`src/rtl/id_ex_stage.sv`:
```
// ID/EX pipeline register with load-use hazard detection, bubble/flush handling and sticky halt.
// Optional PERF_CNT_EN macro enables saturating stall/bubble performance counters.
module id_ex_stage #(
  parameter int unsigned DATA_W = 16,
  parameter int unsigned REG_AW = 4
) (
  input  logic              clk,
  input  logic              rst_n,
  input  logic              ID_valid,
  input  logic [3:0]        ID_opcode,
  input  logic [REG_AW-1:0] ID_rs,
  input  logic [REG_AW-1:0] ID_rt,
  input  logic [REG_AW-1:0] ID_rd,
  input  logic [DATA_W-1:0] ID_rs_data,
  input  logic [DATA_W-1:0] ID_rt_data,
  input  logic [DATA_W-1:0] ID_imm,
  input  logic [DATA_W-1:0] ID_pc_plus2,
  input  logic              ID_RegWrite,
  input  logic              ID_MemWrite,
  input  logic              ID_MemRead,
  input  logic              flush,
  input  logic              mem_stall,
  output logic              EX_valid,
  output logic [3:0]        EX_opcode,
  output logic [REG_AW-1:0] EX_rs,
  output logic [REG_AW-1:0] EX_rt,
  output logic [REG_AW-1:0] EX_rd,
  output logic [DATA_W-1:0] EX_rs_data,
  output logic [DATA_W-1:0] EX_rt_data,
  output logic [DATA_W-1:0] EX_imm,
  output logic [DATA_W-1:0] EX_pc_plus2,
  output logic              EX_RegWrite,
  output logic              EX_MemWrite,
  output logic              EX_MemRead,
  output logic              lu_stall,
  output logic              halted,
  output logic [15:0]       stall_cnt,
  output logic [15:0]       bubble_cnt
);

  localparam int unsigned CNT_W = 16;

  localparam logic [1:0] RUN      = 2'b00;
  localparam logic [1:0] LU_STALL = 2'b01;
  localparam logic [1:0] HALTED   = 2'b10;

  localparam logic [3:0] OP_ADD    = 4'b0000;
  localparam logic [3:0] OP_SUB    = 4'b0001;
  localparam logic [3:0] OP_XOR    = 4'b0010;
  localparam logic [3:0] OP_RED    = 4'b0011;
  localparam logic [3:0] OP_SLL    = 4'b0100;
  localparam logic [3:0] OP_SRA    = 4'b0101;
  localparam logic [3:0] OP_ROR    = 4'b0110;
  localparam logic [3:0] OP_PADDSB = 4'b0111;
  localparam logic [3:0] OP_LW     = 4'b1000;
  localparam logic [3:0] OP_SW     = 4'b1001;
  localparam logic [3:0] OP_LLB    = 4'b1010;
  localparam logic [3:0] OP_LHB    = 4'b1011;
  localparam logic [3:0] OP_BR     = 4'b1101;
  localparam logic [3:0] OP_HLT    = 4'b1111;

  logic [1:0] state_q;
  logic [1:0] state_d;
  logic       uses_rs;
  logic       uses_rt;
  logic       uses_rd;
  logic       src_match;
  logic       hazard;
  logic       halt_req;
  logic       hold;
  logic       load_bubble;

  // Which register fields the ID instruction actually reads.
  always_comb begin
    uses_rs = 1'b0;
    uses_rt = 1'b0;
    uses_rd = 1'b0;
    case (ID_opcode)
      OP_ADD, OP_SUB, OP_XOR, OP_RED, OP_PADDSB: begin
        uses_rs = 1'b1;
        uses_rt = 1'b1;
      end
      OP_SLL, OP_SRA, OP_ROR, OP_LW, OP_SW, OP_BR: uses_rs = 1'b1;
      OP_LLB, OP_LHB:                              uses_rd = 1'b1;
      default: ;
    endcase
  end

  assign src_match = (uses_rs && (ID_rs == EX_rd)) ||
                     (uses_rt && (ID_rt == EX_rd)) ||
                     (uses_rd && (ID_rd == EX_rd));

  assign hazard = (state_q == RUN) && ID_valid && EX_valid && EX_MemRead &&
                  (EX_rd != REG_AW'(0)) && src_match;

  assign lu_stall = hazard && !flush && !mem_stall;
  assign halt_req = (state_q == RUN) && EX_valid && (EX_opcode == OP_HLT);

  // Next state and EX-register load selection, in edge priority order.
  always_comb begin
    state_d     = state_q;
    hold        = 1'b0;
    load_bubble = 1'b0;
    if (state_q == HALTED) begin
      load_bubble = 1'b1;
    end else if (mem_stall) begin
      hold = 1'b1;
    end else if (halt_req) begin
      state_d     = HALTED;
      load_bubble = 1'b1;
    end else if (flush) begin
      state_d     = RUN;
      load_bubble = 1'b1;
    end else if (lu_stall) begin
      state_d     = LU_STALL;
      load_bubble = 1'b1;
    end else begin
      state_d     = RUN;
      load_bubble = !ID_valid;
    end
  end

  always_ff @(posedge clk) begin
    if (!rst_n) begin
      state_q <= RUN;
      halted  <= 1'b0;
    end else begin
      state_q <= state_d;
      halted  <= (state_d == HALTED);
    end
  end

  always_ff @(posedge clk) begin
    if (!rst_n || (!hold && load_bubble)) begin
      EX_valid    <= 1'b0;
      EX_opcode   <= 4'd0;
      EX_rs       <= '0;
      EX_rt       <= '0;
      EX_rd       <= '0;
      EX_rs_data  <= '0;
      EX_rt_data  <= '0;
      EX_imm      <= '0;
      EX_pc_plus2 <= '0;
      EX_RegWrite <= 1'b0;
      EX_MemWrite <= 1'b0;
      EX_MemRead  <= 1'b0;
    end else if (!hold) begin
      EX_valid    <= 1'b1;
      EX_opcode   <= ID_opcode;
      EX_rs       <= ID_rs;
      EX_rt       <= ID_rt;
      EX_rd       <= ID_rd;
      EX_rs_data  <= ID_rs_data;
      EX_rt_data  <= ID_rt_data;
      EX_imm      <= ID_imm;
      EX_pc_plus2 <= ID_pc_plus2;
      EX_RegWrite <= ID_RegWrite;
      EX_MemWrite <= ID_MemWrite;
      EX_MemRead  <= ID_MemRead;
    end
  end

`ifdef PERF_CNT_EN
  // Saturating counters, frozen while memory is busy.
  always_ff @(posedge clk) begin
    if (!rst_n) begin
      stall_cnt  <= '0;
      bubble_cnt <= '0;
    end else if (!mem_stall) begin
      if (lu_stall && (stall_cnt != {CNT_W{1'b1}}))
        stall_cnt <= stall_cnt + CNT_W'(1);
      if (load_bubble && (bubble_cnt != {CNT_W{1'b1}}))
        bubble_cnt <= bubble_cnt + CNT_W'(1);
    end
  end
`else
  assign stall_cnt  = CNT_W'(0);
  assign bubble_cnt = CNT_W'(0);
`endif

endmodule

```
`config.mk`:
```
export PLATFORM = ihp-sg13g2
export DESIGN_NAME = id_ex_stage
export DESIGN_NICKNAME = d
export VERILOG_FILES = /design/src/rtl/id_ex_stage.sv
export SDC_FILE = /design/constraint.sdc
export NUM_CORES = 1
export LEC_CHECK = 0
export BUFFER_PORTS_ARGS = -buffer_cell sg13g2_buf_4
export CORE_MARGIN = 24
export CORE_UTILIZATION = 49
export CTS_BUF_LIST = sg13g2_buf_4 sg13g2_buf_8 sg13g2_buf_16
export CTS_CLUSTER_SIZE = 5
export DETAILED_ROUTE_END_ITERATION = 10
export GPL_TIMING_DRIVEN = 0
export HOLD_SLACK_MARGIN = 0.03
export PLACE_DENSITY_LB_ADDON = 0.25
export SYNTH_ARGS = -nofsm -noshare
export SYNTH_HDL_FRONTEND = slang
export SYNTH_SLANG_ARGS = --single-unit
```
`constraint.sdc`:
```
create_clock -name clk -period 1.6 [get_ports clk]
set_clock_uncertainty 0.2 [all_clocks]
set_input_delay 0.08 -clock clk [delete_from_list [all_inputs] [get_ports clk]]
set_output_delay 0.08 -clock clk [all_outputs]
set_load 0.03 [all_outputs]
```
`ihp-sg13g2_excerpts/config.mk`:
```
# Some lines of ihp-sg13g2/config.mk
# The design's config.mk overrides what is set with ?=.
export DONT_USE_CELLS += \
sg13g2_lgcp_1 \
sg13g2_sighold \
sg13g2_slgcp_1 \
sg13g2_dfrbp_2
export CORE_MARGIN ?= 17.5
export PLACE_DENSITY ?= 0.65
export MIN_ROUTING_LAYER    ?= Metal2
export MAX_ROUTING_LAYER    ?= Metal5
```
`ihp-sg13g2_excerpts/tech.lef`:
```
# Some lines of ihp-sg13g2/lef/sg13g2_tech.lef
LAYER Metal1
  TYPE ROUTING ;
  DIRECTION HORIZONTAL ;
  PITCH 0.42 ;
  WIDTH 0.16 ;
END Metal1
LAYER Metal2
  TYPE ROUTING ;
  DIRECTION VERTICAL ;
  PITCH 0.48 ;
  WIDTH 0.20 ;
END Metal2
LAYER Metal3
  TYPE ROUTING ;
  DIRECTION HORIZONTAL ;
  PITCH 0.42 ;
  WIDTH 0.20 ;
END Metal3
LAYER Metal4
  TYPE ROUTING ;
  DIRECTION VERTICAL ;
  PITCH 0.48 ;
  WIDTH 0.20 ;
END Metal4
LAYER Metal5
  TYPE ROUTING ;
  DIRECTION HORIZONTAL ;
  PITCH 0.42 ;
  WIDTH 0.20 ;
END Metal5
# Some lines of ihp-sg13g2/lef/sg13g2_stdcell.lef
SITE CoreSite
  CLASS CORE ;
  SIZE 0.48 BY 3.78 ;
END CoreSite
```
`ihp-sg13g2_excerpts/setRC.tcl`:
```
# Some lines of ihp-sg13g2/setRC.tcl
# Resistance in kohm and capacitance in pF, per um of wire. Final timing uses extracted values instead.
set_layer_rc -layer Metal2 -resistance 2.53519E-03 -capacitance 1.69121E-04
set_layer_rc -layer Metal3 -resistance 1.54329E-03 -capacitance 1.82832E-04
set_layer_rc -layer Metal4 -resistance 6.31424E-04 -capacitance 1.66454E-04
set_layer_rc -layer Metal5 -resistance 6.84051E-04 -capacitance 8.57431E-05
set_wire_rc -signal -resistance 2.07259E-03 -capacitance 1.73072E-04
set_wire_rc -clock -resistance 2.48603E-03 -capacitance 1.44812E-04
```
`ihp-sg13g2_excerpts/cells.lib`:
```
/* Parts of the Liberty data used for synthesis and timing (excerpt, values as in the source).
   Cells: for some kinds of gate, the type with the most instances after synthesis of run 1. It also
   covers part of the worst setup path after synthesis of run 1. Delay tables are given for some
   arcs of that path. Of an arc's conditions, only those that set its delay on the path are kept.
   Everything else is left out. */
/* ihp-sg13g2/lib/sg13g2_stdcell_typ_1p20V_25C.lib */
library (sg13g2_stdcell_typ_1p20V_25C) {
  delay_model : table_lookup;
  capacitive_load_unit (1,pf);
  leakage_power_unit : "1pW";
  time_unit : "1ns";
  voltage_unit : "1V";
  input_threshold_pct_fall : 50;
  input_threshold_pct_rise : 50;
  nom_temperature : 25;
  nom_voltage : 1.2;
  output_threshold_pct_fall : 50;
  output_threshold_pct_rise : 50;
  slew_lower_threshold_pct_fall : 20;
  slew_lower_threshold_pct_rise : 20;
  slew_upper_threshold_pct_fall : 80;
  slew_upper_threshold_pct_rise : 80;
  operating_conditions (sg13g2_stdcell_typ_1p20V_25C) {
    process : 1;
    temperature : 25;
    voltage : 1.2;
  }
  lu_table_template (TIMING_DELAY_7x7ds1) {
    variable_1 : input_net_transition;
    variable_2 : total_output_net_capacitance;
  }
  cell (sg13g2_a221oi_1) {
    area : 14.5152;
    pin (Y) {
      direction : "output";
      function : "!((A1*A2)+(B1*B2)+C1)";
      timing () {
        related_pin : "B2";
        timing_sense : negative_unate;
        timing_type : combinational;
        when : "(A1 * !A2 * B1 * !C1)";
        cell_rise (TIMING_DELAY_7x7ds1) {
          index_1 ("0.0186, 0.0966, 0.174, 0.3294, 0.6408, 1.263, 2.5074");
          index_2 ("0.001, 0.0234, 0.039, 0.0648, 0.108, 0.18, 0.3");
          values ( \
            "0.107336, 0.3069, 0.444153, 0.670791, 1.05023, 1.68157, 2.73412", \
            "0.136267, 0.33759, 0.475176, 0.70241, 1.08132, 1.71433, 2.76564", \
            "0.157489, 0.364341, 0.502094, 0.729024, 1.10886, 1.74051, 2.79396", \
            "0.190059, 0.415989, 0.55627, 0.784059, 1.16386, 1.79589, 2.8489", \
            "0.23475, 0.5061, 0.657984, 0.894278, 1.27707, 1.90975, 2.9628", \
            "0.292029, 0.639331, 0.81966, 1.08393, 1.48967, 2.13348, 3.18669", \
            "0.375875, 0.83052, 1.06028, 1.38107, 1.84952, 2.54799, 3.6347" \
          );
        }
      }
    }
    pin (A1) {
      direction : "input";
      capacitance : 0.00296655;
    }
    pin (A2) {
      direction : "input";
      capacitance : 0.00300247;
    }
    pin (B1) {
      direction : "input";
      capacitance : 0.00292453;
    }
    pin (B2) {
      direction : "input";
      capacitance : 0.00302059;
    }
    pin (C1) {
      direction : "input";
      capacitance : 0.0028559;
    }
  }
  cell (sg13g2_a22oi_1) {
    area : 10.8486;
    cell_leakage_power : 138.865;
    pin (Y) {
      direction : "output";
      function : "!((A1*A2)+(B1*B2))";
    }
    pin (A1) {
      direction : "input";
      capacitance : 0.00310361;
    }
    pin (A2) {
      direction : "input";
      capacitance : 0.00309569;
    }
    pin (B1) {
      direction : "input";
      capacitance : 0.00303787;
    }
    pin (B2) {
      direction : "input";
      capacitance : 0.00301539;
    }
  }
  cell (sg13g2_buf_1) {
    area : 7.2576;
    cell_leakage_power : 110.317;
    pin (X) {
      direction : "output";
      function : "A";
      timing () {
        related_pin : "A";
        timing_sense : positive_unate;
        timing_type : combinational;
        cell_rise (TIMING_DELAY_7x7ds1) {
          index_1 ("0.0186, 0.0966, 0.174, 0.3294, 0.6408, 1.263, 2.5074");
          index_2 ("0.001, 0.0234, 0.039, 0.0648, 0.108, 0.18, 0.3");
          values ( \
            "0.0497009, 0.115315, 0.158891, 0.230819, 0.350969, 0.551218, 0.884669", \
            "0.0829743, 0.149228, 0.192875, 0.26469, 0.385024, 0.585176, 0.91895", \
            "0.103788, 0.170779, 0.214343, 0.286279, 0.406452, 0.606907, 0.940268", \
            "0.132908, 0.202704, 0.246186, 0.317797, 0.437829, 0.63809, 0.971759", \
            "0.172056, 0.249008, 0.292117, 0.363637, 0.483223, 0.683356, 1.01661", \
            "0.224761, 0.315172, 0.358203, 0.429152, 0.5489, 0.747993, 1.08054", \
            "0.295565, 0.406667, 0.45348, 0.525325, 0.64542, 0.845755, 1.1786" \
          );
        }
      }
    }
    pin (A) {
      direction : "input";
      capacitance : 0.00226339;
    }
  }
  cell (sg13g2_dfrbpq_1) {
    area : 48.9888;
    cell_leakage_power : 510.516;
    pin (Q) {
      direction : "output";
      function : "IQ";
    }
    pin (CLK) {
      direction : "input";
      capacitance : 0.00276968;
    }
    pin (D) {
      direction : "input";
      capacitance : 0.00141962;
    }
    pin (RESET_B) {
      direction : "input";
      capacitance : 0.00508666;
    }
    ff (IQ,IQN) {
      clear : "RESET_B'";
      clocked_on : "CLK";
      next_state : "D";
    }
  }
  cell (sg13g2_nand2_1) {
    area : 7.2576;
    cell_leakage_power : 81.2456;
    pin (Y) {
      direction : "output";
      function : "!(A*B)";
    }
    pin (A) {
      direction : "input";
      capacitance : 0.00288593;
    }
    pin (B) {
      direction : "input";
      capacitance : 0.00297812;
    }
  }
  cell (sg13g2_nor2_1) {
    area : 7.2576;
    pin (Y) {
      direction : "output";
      function : "!(A+B)";
      timing () {
        related_pin : "A";
        timing_sense : negative_unate;
        timing_type : combinational;
        cell_fall (TIMING_DELAY_7x7ds1) {
          index_1 ("0.0186, 0.0966, 0.174, 0.3294, 0.6408, 1.263, 2.5074");
          index_2 ("0.001, 0.0234, 0.039, 0.0648, 0.108, 0.18, 0.3");
          values ( \
            "0.025147, 0.0766595, 0.111257, 0.168277, 0.263659, 0.422567, 0.687349", \
            "0.0514367, 0.123247, 0.160424, 0.218452, 0.313842, 0.472716, 0.7375", \
            "0.0665129, 0.158645, 0.202051, 0.265063, 0.362905, 0.521918, 0.786488", \
            "0.0866908, 0.21205, 0.267323, 0.343777, 0.45335, 0.618683, 0.883989", \
            "0.113926, 0.290583, 0.365769, 0.466, 0.602317, 0.793894, 1.07699", \
            "0.148626, 0.400171, 0.507214, 0.64446, 0.829718, 1.07396, 1.41199", \
            "0.191444, 0.541828, 0.697173, 0.897456, 1.15292, 1.49153, 1.93182" \
          );
        }
      }
    }
    pin (A) {
      direction : "input";
      capacitance : 0.00304068;
    }
    pin (B) {
      direction : "input";
      capacitance : 0.00291906;
    }
  }
  cell (sg13g2_xor2_1) {
    area : 14.5152;
    cell_leakage_power : 184.817;
    pin (X) {
      direction : "output";
      function : "(A^B)";
    }
    pin (A) {
      direction : "input";
      capacitance : 0.00574527;
    }
    pin (B) {
      direction : "input";
      capacitance : 0.00513561;
    }
  }
}
```
**The excerpt's cells in the synthesized netlist of run 1**

Cells by type:

| cell | count | area of all instances (sq um) |
|---|---|---|
| nand2_1 | 169 | 1226.5 |
| dfrbpq_1 | 87 | 4262.0 |
| a22oi_1 | 86 | 933.0 |
| buf_1 | 51 | 370.1 |
| xor2_1 | 8 | 116.1 |
| nor2_1 | 5 | 36.3 |
| a221oi_1 | 2 | 29.0 |
| types not in the excerpt (21) | 58 | 780.2 |
| total | 466 | 7753.3 |

**Slew, load and delay along the worst setup path after synthesis of run 1**

Ideal clock, no wire load.

- Path kind: reg-to-reg
- Launch clock arrival: 0.0000 ns

Arcs:

| cell | pins | edge in and out | input transition (ns) | fanout | output load (pF) | cell delay (ns) | arrival at the output (ns) |
|---|---|---|---|---|---|---|---|
| dfrbpq_1 | CLK->Q | rise->rise | 0.0000 | 6 | 0.0526 | 0.2936 | 0.2936 |
| nor4_1 | A->Y | rise->fall | 0.2200 | 1 | 0.0056 | 0.1134 | 0.4070 |
| nor4_2 | C->Y | fall->rise | 0.0758 | 2 | 0.0061 | 0.1397 | 0.5467 |
| nor2_1 | A->Y | rise->fall | 0.1174 | 1 | 0.0030 | 0.0622 | 0.6089 |
| a221oi_1 | B2->Y | fall->rise | 0.0390 | 1 | 0.0023 | 0.1264 | 0.7354 |
| buf_1 | A->X | rise->rise | 0.0995 | 3 | 0.0140 | 0.1223 | 0.8577 |
| buf_8 | A->X | rise->rise | 0.0682 | 10 | 0.0646 | 0.1050 | 0.9627 |
| buf_8 | A->X | rise->rise | 0.0469 | 10 | 0.0310 | 0.0814 | 1.0441 |
| a22oi_1 | A1->Y | rise->fall | 0.0301 | 1 | 0.0014 | 0.0510 | 1.0951 |

- Arrival time: 1.0951 ns
- Data required time: 1.2755 ns
- Path slack: 0.1804 ns

==> results of run 1 <==
[logic make-up after synthesis]
group	after synthesis
AND/OR/NAND/NOR	197
AO/OA/AOI/OAI	93
flip-flops	87
buffers and inverters	77
other	2
XOR/XNOR	10
[stage by stage]
step	worst slack (ns)	TNS, ns	hold slack, ns	cells
3_3_place_gp	0.09450	0	0.04366	756
2_1_floorplan	0.1804	0	-0.02075	583
3_5_place_dp	-0.4898	-26.13	0.04671	792
==> flow_metrics.py, run 1 <==
metrics = {
    "run_status": {
        "status": "stopped before the end",
        "stop_stage": "4_1_cts",
        "firstError": "[ERROR DPL-0038] Utilization greater than 100%, impossible to legalize",
    },
    "synth": {
        "synth_xor_area_frac": 0.01872,
        "syn_area_um2": 7757,
        "ys_top_cells_by_count": "169 x nand2_1, 87 x dfrbpq_1, 86 x a22oi_1",
        "synth_most_common_cell": "nand2_1",
        "synth_cell_type_count": 28,
        "ys.flop_type": "dfrbpq_1",
        "seq_area_frac_synth": 0.5497,
        "synthCells": 466,
        "syn-mean-instance-area_um2": 16.64,
        "ys_warn_count": 1,
        "yosys.area_share.simple": 0.1942,
        "synth_comb_area_leader": "simple AND/OR/NAND/NOR gates",
        "synthTopCellsByArea": "dfrbpq_1 55%, nand2_1 16%, a22oi_1 12%",
        "synth_compound_area_frac": 0.1304,
        "synth_top_cell_by_area": "dfrbpq_1",
        "muxShareOfSynthArea": 0,
        "synth_top_area_frac": 0.5497,
        "ys_seq_elements": 87,
    },
    "floorplanning": {
        "die_y_um": 173.8,
        "pin_count": 206,
        "initial_core_util": 0.5099,
        "fp-row-count": 32,
        "fp.dieW_um": 173.8,
    },
    "clock_tree": {
        "numCtsBuffers": 17,
        "cts.path.max_buffers": 2,
        "clock-root-buffer": "buf_4",
        "htree_levels": 4,
        "postCtsResizedCells": 79,
        "cts_setup_buffers": 22,
        "holdBufCountCts": 170,
        "cts_sinks": 87,
    },
    "placement": {
        "io_buffer_count": 173,
        "dp_hpwl_um": 18490,
        "globalplace.congestion": 0.5825,
        "placed_cell_area_um2": 11380,
    },
}
==> run 2, diff against run 1 <==
==> config.mk (replaced) <==
export PLATFORM = ihp-sg13g2
export DESIGN_NAME = id_ex_stage
export DESIGN_NICKNAME = d
export VERILOG_FILES = /design/src/rtl/id_ex_stage.sv
export SDC_FILE = /design/constraint.sdc
export NUM_CORES = 1
export LEC_CHECK = 0
export BUFFER_PORTS_ARGS = -buffer_cell sg13g2_buf_4
export CORE_MARGIN = 24
export CORE_UTILIZATION = 35
export DETAILED_ROUTE_END_ITERATION = 10
export GPL_TIMING_DRIVEN = 0
export PLACE_DENSITY_LB_ADDON = 0.15
export SYNTH_ARGS = -nofsm -noshare
export SYNTH_HDL_FRONTEND = slang
export SYNTH_SLANG_ARGS = --single-unit
==> flow_metrics.py, run 2 <==
metrics = {
    "run_status": {
        "status": "finished, violations left",
        "failed_checks": "max-fanout violations",
    },
    "clock_tree": {
        "cts_tree": "built",
        "clock_latency_ns": 0.29,
        "cts.path.max_buffers": 2,
        "clock-root-buffer": "buf_8",
        "clkTransAtPathRegs_ns": 0.03,
        "cts_sinks": 87,
        "numCtsBuffers": 17,
        "htree_levels": 4,
    },
    "synth": {
        "muxShareOfSynthArea": 0,
        "seq_area_frac_synth": 0.5497,
        "synthCells": 466,
        "syn-mean-instance-area_um2": 16.64,
        "ys_warn_count": 1,
        "synth_top_cell_by_area": "dfrbpq_1",
        "synth_top_area_frac": 0.5497,
        "synth_comb_area_leader": "simple AND/OR/NAND/NOR gates",
        "ys_seq_elements": 87,
        "yosys.area_share.simple": 0.1942,
        "synth_cell_type_count": 28,
        "synth_xor_area_frac": 0.01872,
        "synth_most_common_cell": "nand2_1",
        "ys_top_cells_by_count": "169 x nand2_1, 87 x dfrbpq_1, 86 x a22oi_1",
        "syn_area_um2": 7757,
        "synthTopCellsByArea": "dfrbpq_1 55%, nand2_1 16%, a22oi_1 12%",
        "ys.flop_type": "dfrbpq_1",
        "synth_compound_area_frac": 0.1304,
    },
    "sta": {
        "fin_crit_ns": 1.568,
        "slew_violations": 0,
        "period_share": 0.9800,
        "drv_fanout": 1,
        "rsz0062_at_grt": "yes",
        "hold_viol": 0,
        "tightest_slew_ns": 0.1899,
        "finalSetupViolCount": 0,
        "maxSlewHeadroom": 0.9243,
        "holdWs_ns": 0.08215,
        "fmax_ghz": 0.6377,
    },
    "critical_path": {
        "slowest_delay_ns": 0.20,
        "startpoint_type": "flip-flop",
        "crit_slowest_cell": "dfrbpq_2",
        "crit_path_frequent_cell": "buf_8",
        "crit_fanout": 8,
        "crit_chain": "nand2b_2 > nand4_1 > buf_1 > nor2_2 > a221oi_1 > buf_2 > buf_8 > buf_16 > buf_8 > buf_4 > a22oi_1",
        "required_ns": 1.55,
        "path_buf_inv": 6,
        "cp.arrival_ns": 1.52,
        "crit_type": "reg -> reg",
        "crit_path_end_kind": "flip-flop",
        "crit_family": "buffers and inverters",
    },
    "placement": {
        "dp_hpwl_um": 18620,
        "globalplace.congestion": 0.5822,
        "io_buffer_count": 173,
    },
    "final_layout": {
        "drive_above_1_share": 0.2746,
        "antenna_cells": 0,
        "layout_commonest_cell": "buf_4",
        "area.growth.synth_to_final_pct": 83.35,
        "final_cell_mix": "179 x buf_4, 169 x nand2_1, 88 x dlygate4sd3_1, 87 x tiehi, 86 x a22oi_1",
        "nets": 1006,
    },
    "floorplanning": {
        "fp-row-count": 38,
        "dieArea_um2": 38760,
        "core-area_um2": 21370,
        "tapCellCount": 0,
        "die_y_um": 196.9,
        "fp.dieW_um": 196.9,
        "initial_core_util": 0.3629,
        "pin_count": 206,
    },
    "global_route": {
        "grt_start_max_net_pins": 17,
        "antenna_found_initial": 0,
        "grt_pass1_vias": 4984,
        "grt_pass1_wl_um": 36480,
        "grt_usage": 0.08382,
        "grt-ovfl-total": 0,
    },
    "detailed_routing": {
        "route.metal3.wl_um": 11070,
        "drtPass1Iterations": 4,
        "vias_per_cell": 4.871,
        "post_drt_wl_per_cell_um": 26.34,
        "metal4_wirelength_um": 124,
        "drc": 0,
        "drt_iter0_markers": 200,
        "via_count": 4506,
        "wl_metal2_um": 13170,
        "top_layer": "Metal4",
        "detail-route-antenna-nets": 0,
        "finalWirelength_um": 24360,
    },
    "pwr": {
        "p_leak_nw": 600.6,
        "total_power_mw": 6.480,
        "ir_worst_vdd_mv": 40.46,
        "power.density_nw_per_um2": 455.7,
    },
    "run": {
        "max_cap_viol_count": 0,
    },
    "worst_hold_path": {
        "hp-class": "reg -> reg",
    },
}
==> run 2: cell counts after synthesis <==
Identical to the previous run, type by type.
==> run 2: what timing repair did <==
action / CTS / global route
setup buffers: 18 / 5
gates resized for setup: 43 / 35
pin swaps: 11 / 27
hold buffers: 88 / 1
hold endpoints to repair: 86 / 1
setup endpoints to repair: 81 / 70
==> run 2: routing by layer <==
metal / GRT usage / vias up
Metal1: - / 2416
Metal2: 0.2060 / 2053
Metal3: 0.1366 / 37
Metal4: 0 / 0
Metal5: 0 / -
==> run 2: stage by stage <==
step | area [um2] | std cells | setup slack (ns) | TNS, ns | utilization
6_report | 14220 | 925 | 0.03194 | 0 | 0.6654
5_1_grt | 14220 | 925 | -0.06254 | -1.542 | 0.6654
4_1_cts | 13930 | 923 | 0.0004167 | 0 | 0.6517
3_5_place_dp | 11380 | 792 | -0.5809 | -33.29 | 0.5323
3_3_place_gp | 11120 | 756 | 0.02337 | 0 | 0.5201
2_1_floorplan | 8606 | 583 | 0.1804 | 0 | -
==> run 2: power by group <==
group	total, mW	internal, mW	switching [mW]
clock	2.21	1.51	0.695
combinational	1.08	0.562	0.517
sequential	3.19	3.13	0.0634
total	6.48	5.20	1.28
==> run 2: logic make-up (layout without fill, tap and decap cells) <==
logic type             after synthesis  after routing
AO/OA/AOI/OAI                       93             93
XOR/XNOR                            10             10
buffers and inverters               77            419
flip-flops                          87             87
other                                2            119
AND/OR/NAND/NOR                    197            197
==> run 2: worst paths after layout <==
path	startpoint	to	slack (ns)	cells after the start
setup / recovery	state_q[0]$_SDFF_PN0_	EX_imm[15]$_SDFFE_PP0N_	0.03	11
hold / removal	state_q[0]$_SDFF_PN0_	halted$_SDFF_PN0_	0.08	1
setup reg to reg	state_q[0]$_SDFF_PN0_	EX_imm[15]$_SDFFE_PP0N_	0.03	11
hold reg to reg	state_q[0]$_SDFF_PN0_	halted$_SDFF_PN0_	0.08	1
==> run 2: area by class of cell <==
type                       count  area, um2
fill                         971       7152
timing repair buffer         317       4763
sequential                    87       4271
multi-input combinational    300       2718
tie                          119      863.7
buffer                        70      774.7
clock buffer                  17      749.3
clock inverter                 9      48.99
inverter                       6      32.66
No activity file was read; power rests on OpenSTA's default activity.
==> run 3, diff against run 2 <==
--- a/config.mk
+++ b/config.mk
@@ -7,7 +7,7 @@
 export LEC_CHECK = 0
 export BUFFER_PORTS_ARGS = -buffer_cell sg13g2_buf_4
 export CORE_MARGIN = 24
-export CORE_UTILIZATION = 35
+export CORE_UTILIZATION = 49
 export DETAILED_ROUTE_END_ITERATION = 10
 export GPL_TIMING_DRIVEN = 0
 export PLACE_DENSITY_LB_ADDON = 0.15
==> flow_metrics.py, run 3 (synthesis gave the netlist of run 2 again) <==
metrics = {
    "sta": {
        "finalSetupViolCount": 70,
        "rsz0062_at_grt": "yes",
        "tightest_slew_ns": 0.2000,
        "setup_ws_ns": -0.1147,
        "slew_violations": 0,
        "drv_fanout": 1,
        "fin_crit_ns": 1.715,
        "fmax_ghz": 0.5832,
        "hold_viol": 0,
        "fin_setup_tns_ns": -4.571,
        "period_share": 1.072,
        "holdWs_ns": 0.09561,
        "maxSlewHeadroom": 0.9202,
    },
    "pwr": {
        "power.density_nw_per_um2": 412.3,
        "total_power_mw": 5.752,
        "p_leak_nw": 251.5,
        "ir_worst_vdd_mv": 7.440,
    },
    "floorplanning": {
        "initial_core_util": 0.5099,
        "core-area_um2": 15210,
        "tapCellCount": 0,
        "fp.dieW_um": 173.8,
        "die_y_um": 173.8,
        "pin_count": 206,
        "dieArea_um2": 30210,
        "fp-row-count": 32,
    },
    "detailed_routing": {
        "post_drt_wl_per_cell_um": 33.43,
        "vias_per_cell": 5.882,
        "drt_iter0_markers": 504,
        "drc": 0,
        "wl_metal2_um": 16170,
        "finalWirelength_um": 31060,
        "detail-route-antenna-nets": 0,
        "metal4_wirelength_um": 2771,
        "top_layer": "Metal5",
        "via_count": 5464,
        "route.metal3.wl_um": 12110,
        "drtPass1Iterations": 5,
    },
    "critical_path": {
        "crit_type": "reg -> reg",
        "crit_fanout": 8,
        "required_ns": 1.59,
        "crit_slowest_cell": "dfrbpq_2",
        "path_buf_inv": 6,
        "cp.arrival_ns": 1.70,
        "startpoint_type": "flip-flop",
        "slowest_delay_ns": 0.23,
        "crit_path_end_kind": "flip-flop",
        "crit_chain": "buf_2 > xor2_1 > nor3_2 > a22oi_1 > nand3_1 > buf_4 > buf_16 > buf_16 > buf_16 > buf_16 > a22oi_1",
        "crit_path_frequent_cell": "buf_16",
        "crit_family": "buffers and inverters",
    },
    "final_layout": {
        "final_util": 0.9171,
        "drive_above_1_share": 0.2680,
        "antenna_cells": 0,
        "num-fill-cells": 378,
        "area.growth.synth_to_final_pct": 79.86,
        "final_cell_mix": "179 x buf_4, 169 x nand2_1, 90 x dlygate4sd3_1, 87 x tiehi, 86 x a22oi_1",
        "layout_commonest_cell": "buf_4",
        "finalNonFillerCells": 929,
        "nets": 1010,
        "stdcell_area_um2": 13950,
    },
    "placement": {
        "globalplace.congestion": 0.5907,
        "io_buffer_count": 173,
        "dp.cells": 792,
        "dp_slack_ns": -0.5482,
        "placed_cell_area_um2": 11380,
        "dp_hpwl_um": 18110,
    },
    "clock_tree": {
        "clock_latency_ns": 0.33,
        "clock-root-buffer": "buf_4",
        "numCtsBuffers": 17,
        "cts_sinks": 87,
        "htree_levels": 4,
        "cts.path.max_buffers": 2,
        "cts_tree": "built",
        "clkTransAtPathRegs_ns": 0.04,
    },
    "global_route": {
        "grt_pass1_wl_um": 41130,
        "grt_usage": 0.1217,
        "antenna_found_initial": 0,
        "grt-ovfl-total": 0,
        "grt_start_max_net_pins": 17,
        "grt_pass1_vias": 5165,
    },
    "run": {
        "max_cap_viol_count": 0,
    },
    "run_status": {
        "status": "finished, violations left",
        "failed_checks": "max-fanout violations, negative setup slack",
    },
    "worst_hold_path": {
        "hp-class": "in -> reg",
    },
}
==> run 3: cell types whose count changed in the layout (fill, tap and decap cells not counted), moves of 2 or more <==
cell,change
buf_16,-16
buf_2,-7
buf_1,+6
buf_8,+20
dlygate4sd3_1,+2
==> run 3: worst reg2reg max path, delay by kind of cell (launching register included) <==
kind	cells	stage delay (ns)
AO/OA/AOI/OAI	2	0.28
AND/OR/NAND/NOR	2	0.18
buffers and inverters	6	0.52
XOR/XNOR	1	0.14
flip-flops	1	0.23
==> run 3: repair_timing <==
action,CTS,global route
endpoints found under the setup margin,80,80
gates resized for setup,46,30
setup buffers,11,10
pin swaps,10,42
hold endpoints to repair,86,0
hold buffers,90,0
==> run 3: metal layers <==
metal   track usage  vias up
Metal1            -     2430
Metal2       0.3274     2660
Metal3       0.1710      370
Metal4     0.006999        4
Metal5            0        -
==> run 3: layout make-up <==
| class | instances | area (um2) | share of cell area |
|---|---|---|---|
| flip-flops and latches | 87 | 4273 | 0.3063 |
| multi-input cells | 300 | 2702 | 0.1937 |
| tie cells | 119 | 863.7 | 0.06191 |
| clock buffers | 17 | 391.9 | 0.02809 |
| clock inverters | 9 | 48.99 | 0.003512 |
| inverters | 6 | 32.66 | 0.002341 |
| repair buffers | 320 | 4790 | 0.3433 |
| plain buffers | 71 | 849.1 | 0.06087 |
==> run 3: worst paths after layout <==
check / start / cells past startpoint / slack (ns) / to
max reg2reg: EX_rd[2]$_SDFFE_PP0N_ / 11 / -0.11 / EX_rt[1]$_SDFFE_PP0N_
max: EX_rd[2]$_SDFFE_PP0N_ / 11 / -0.11 / EX_rt[1]$_SDFFE_PP0N_
min reg2reg: EX_imm[6]$_SDFFE_PP0N_ / 2 / 0.1 / EX_imm[6]$_SDFFE_PP0N_
min: ID_rs_data[15] / 4 / 0.1 / EX_rs_data[15]$_SDFFE_PP0N_
==> run 3: power breakdown <==
group,internal (mW),switching [mW]
sequential,3.13,0.0761
combinational,0.576,0.582
clock,0.771,0.621
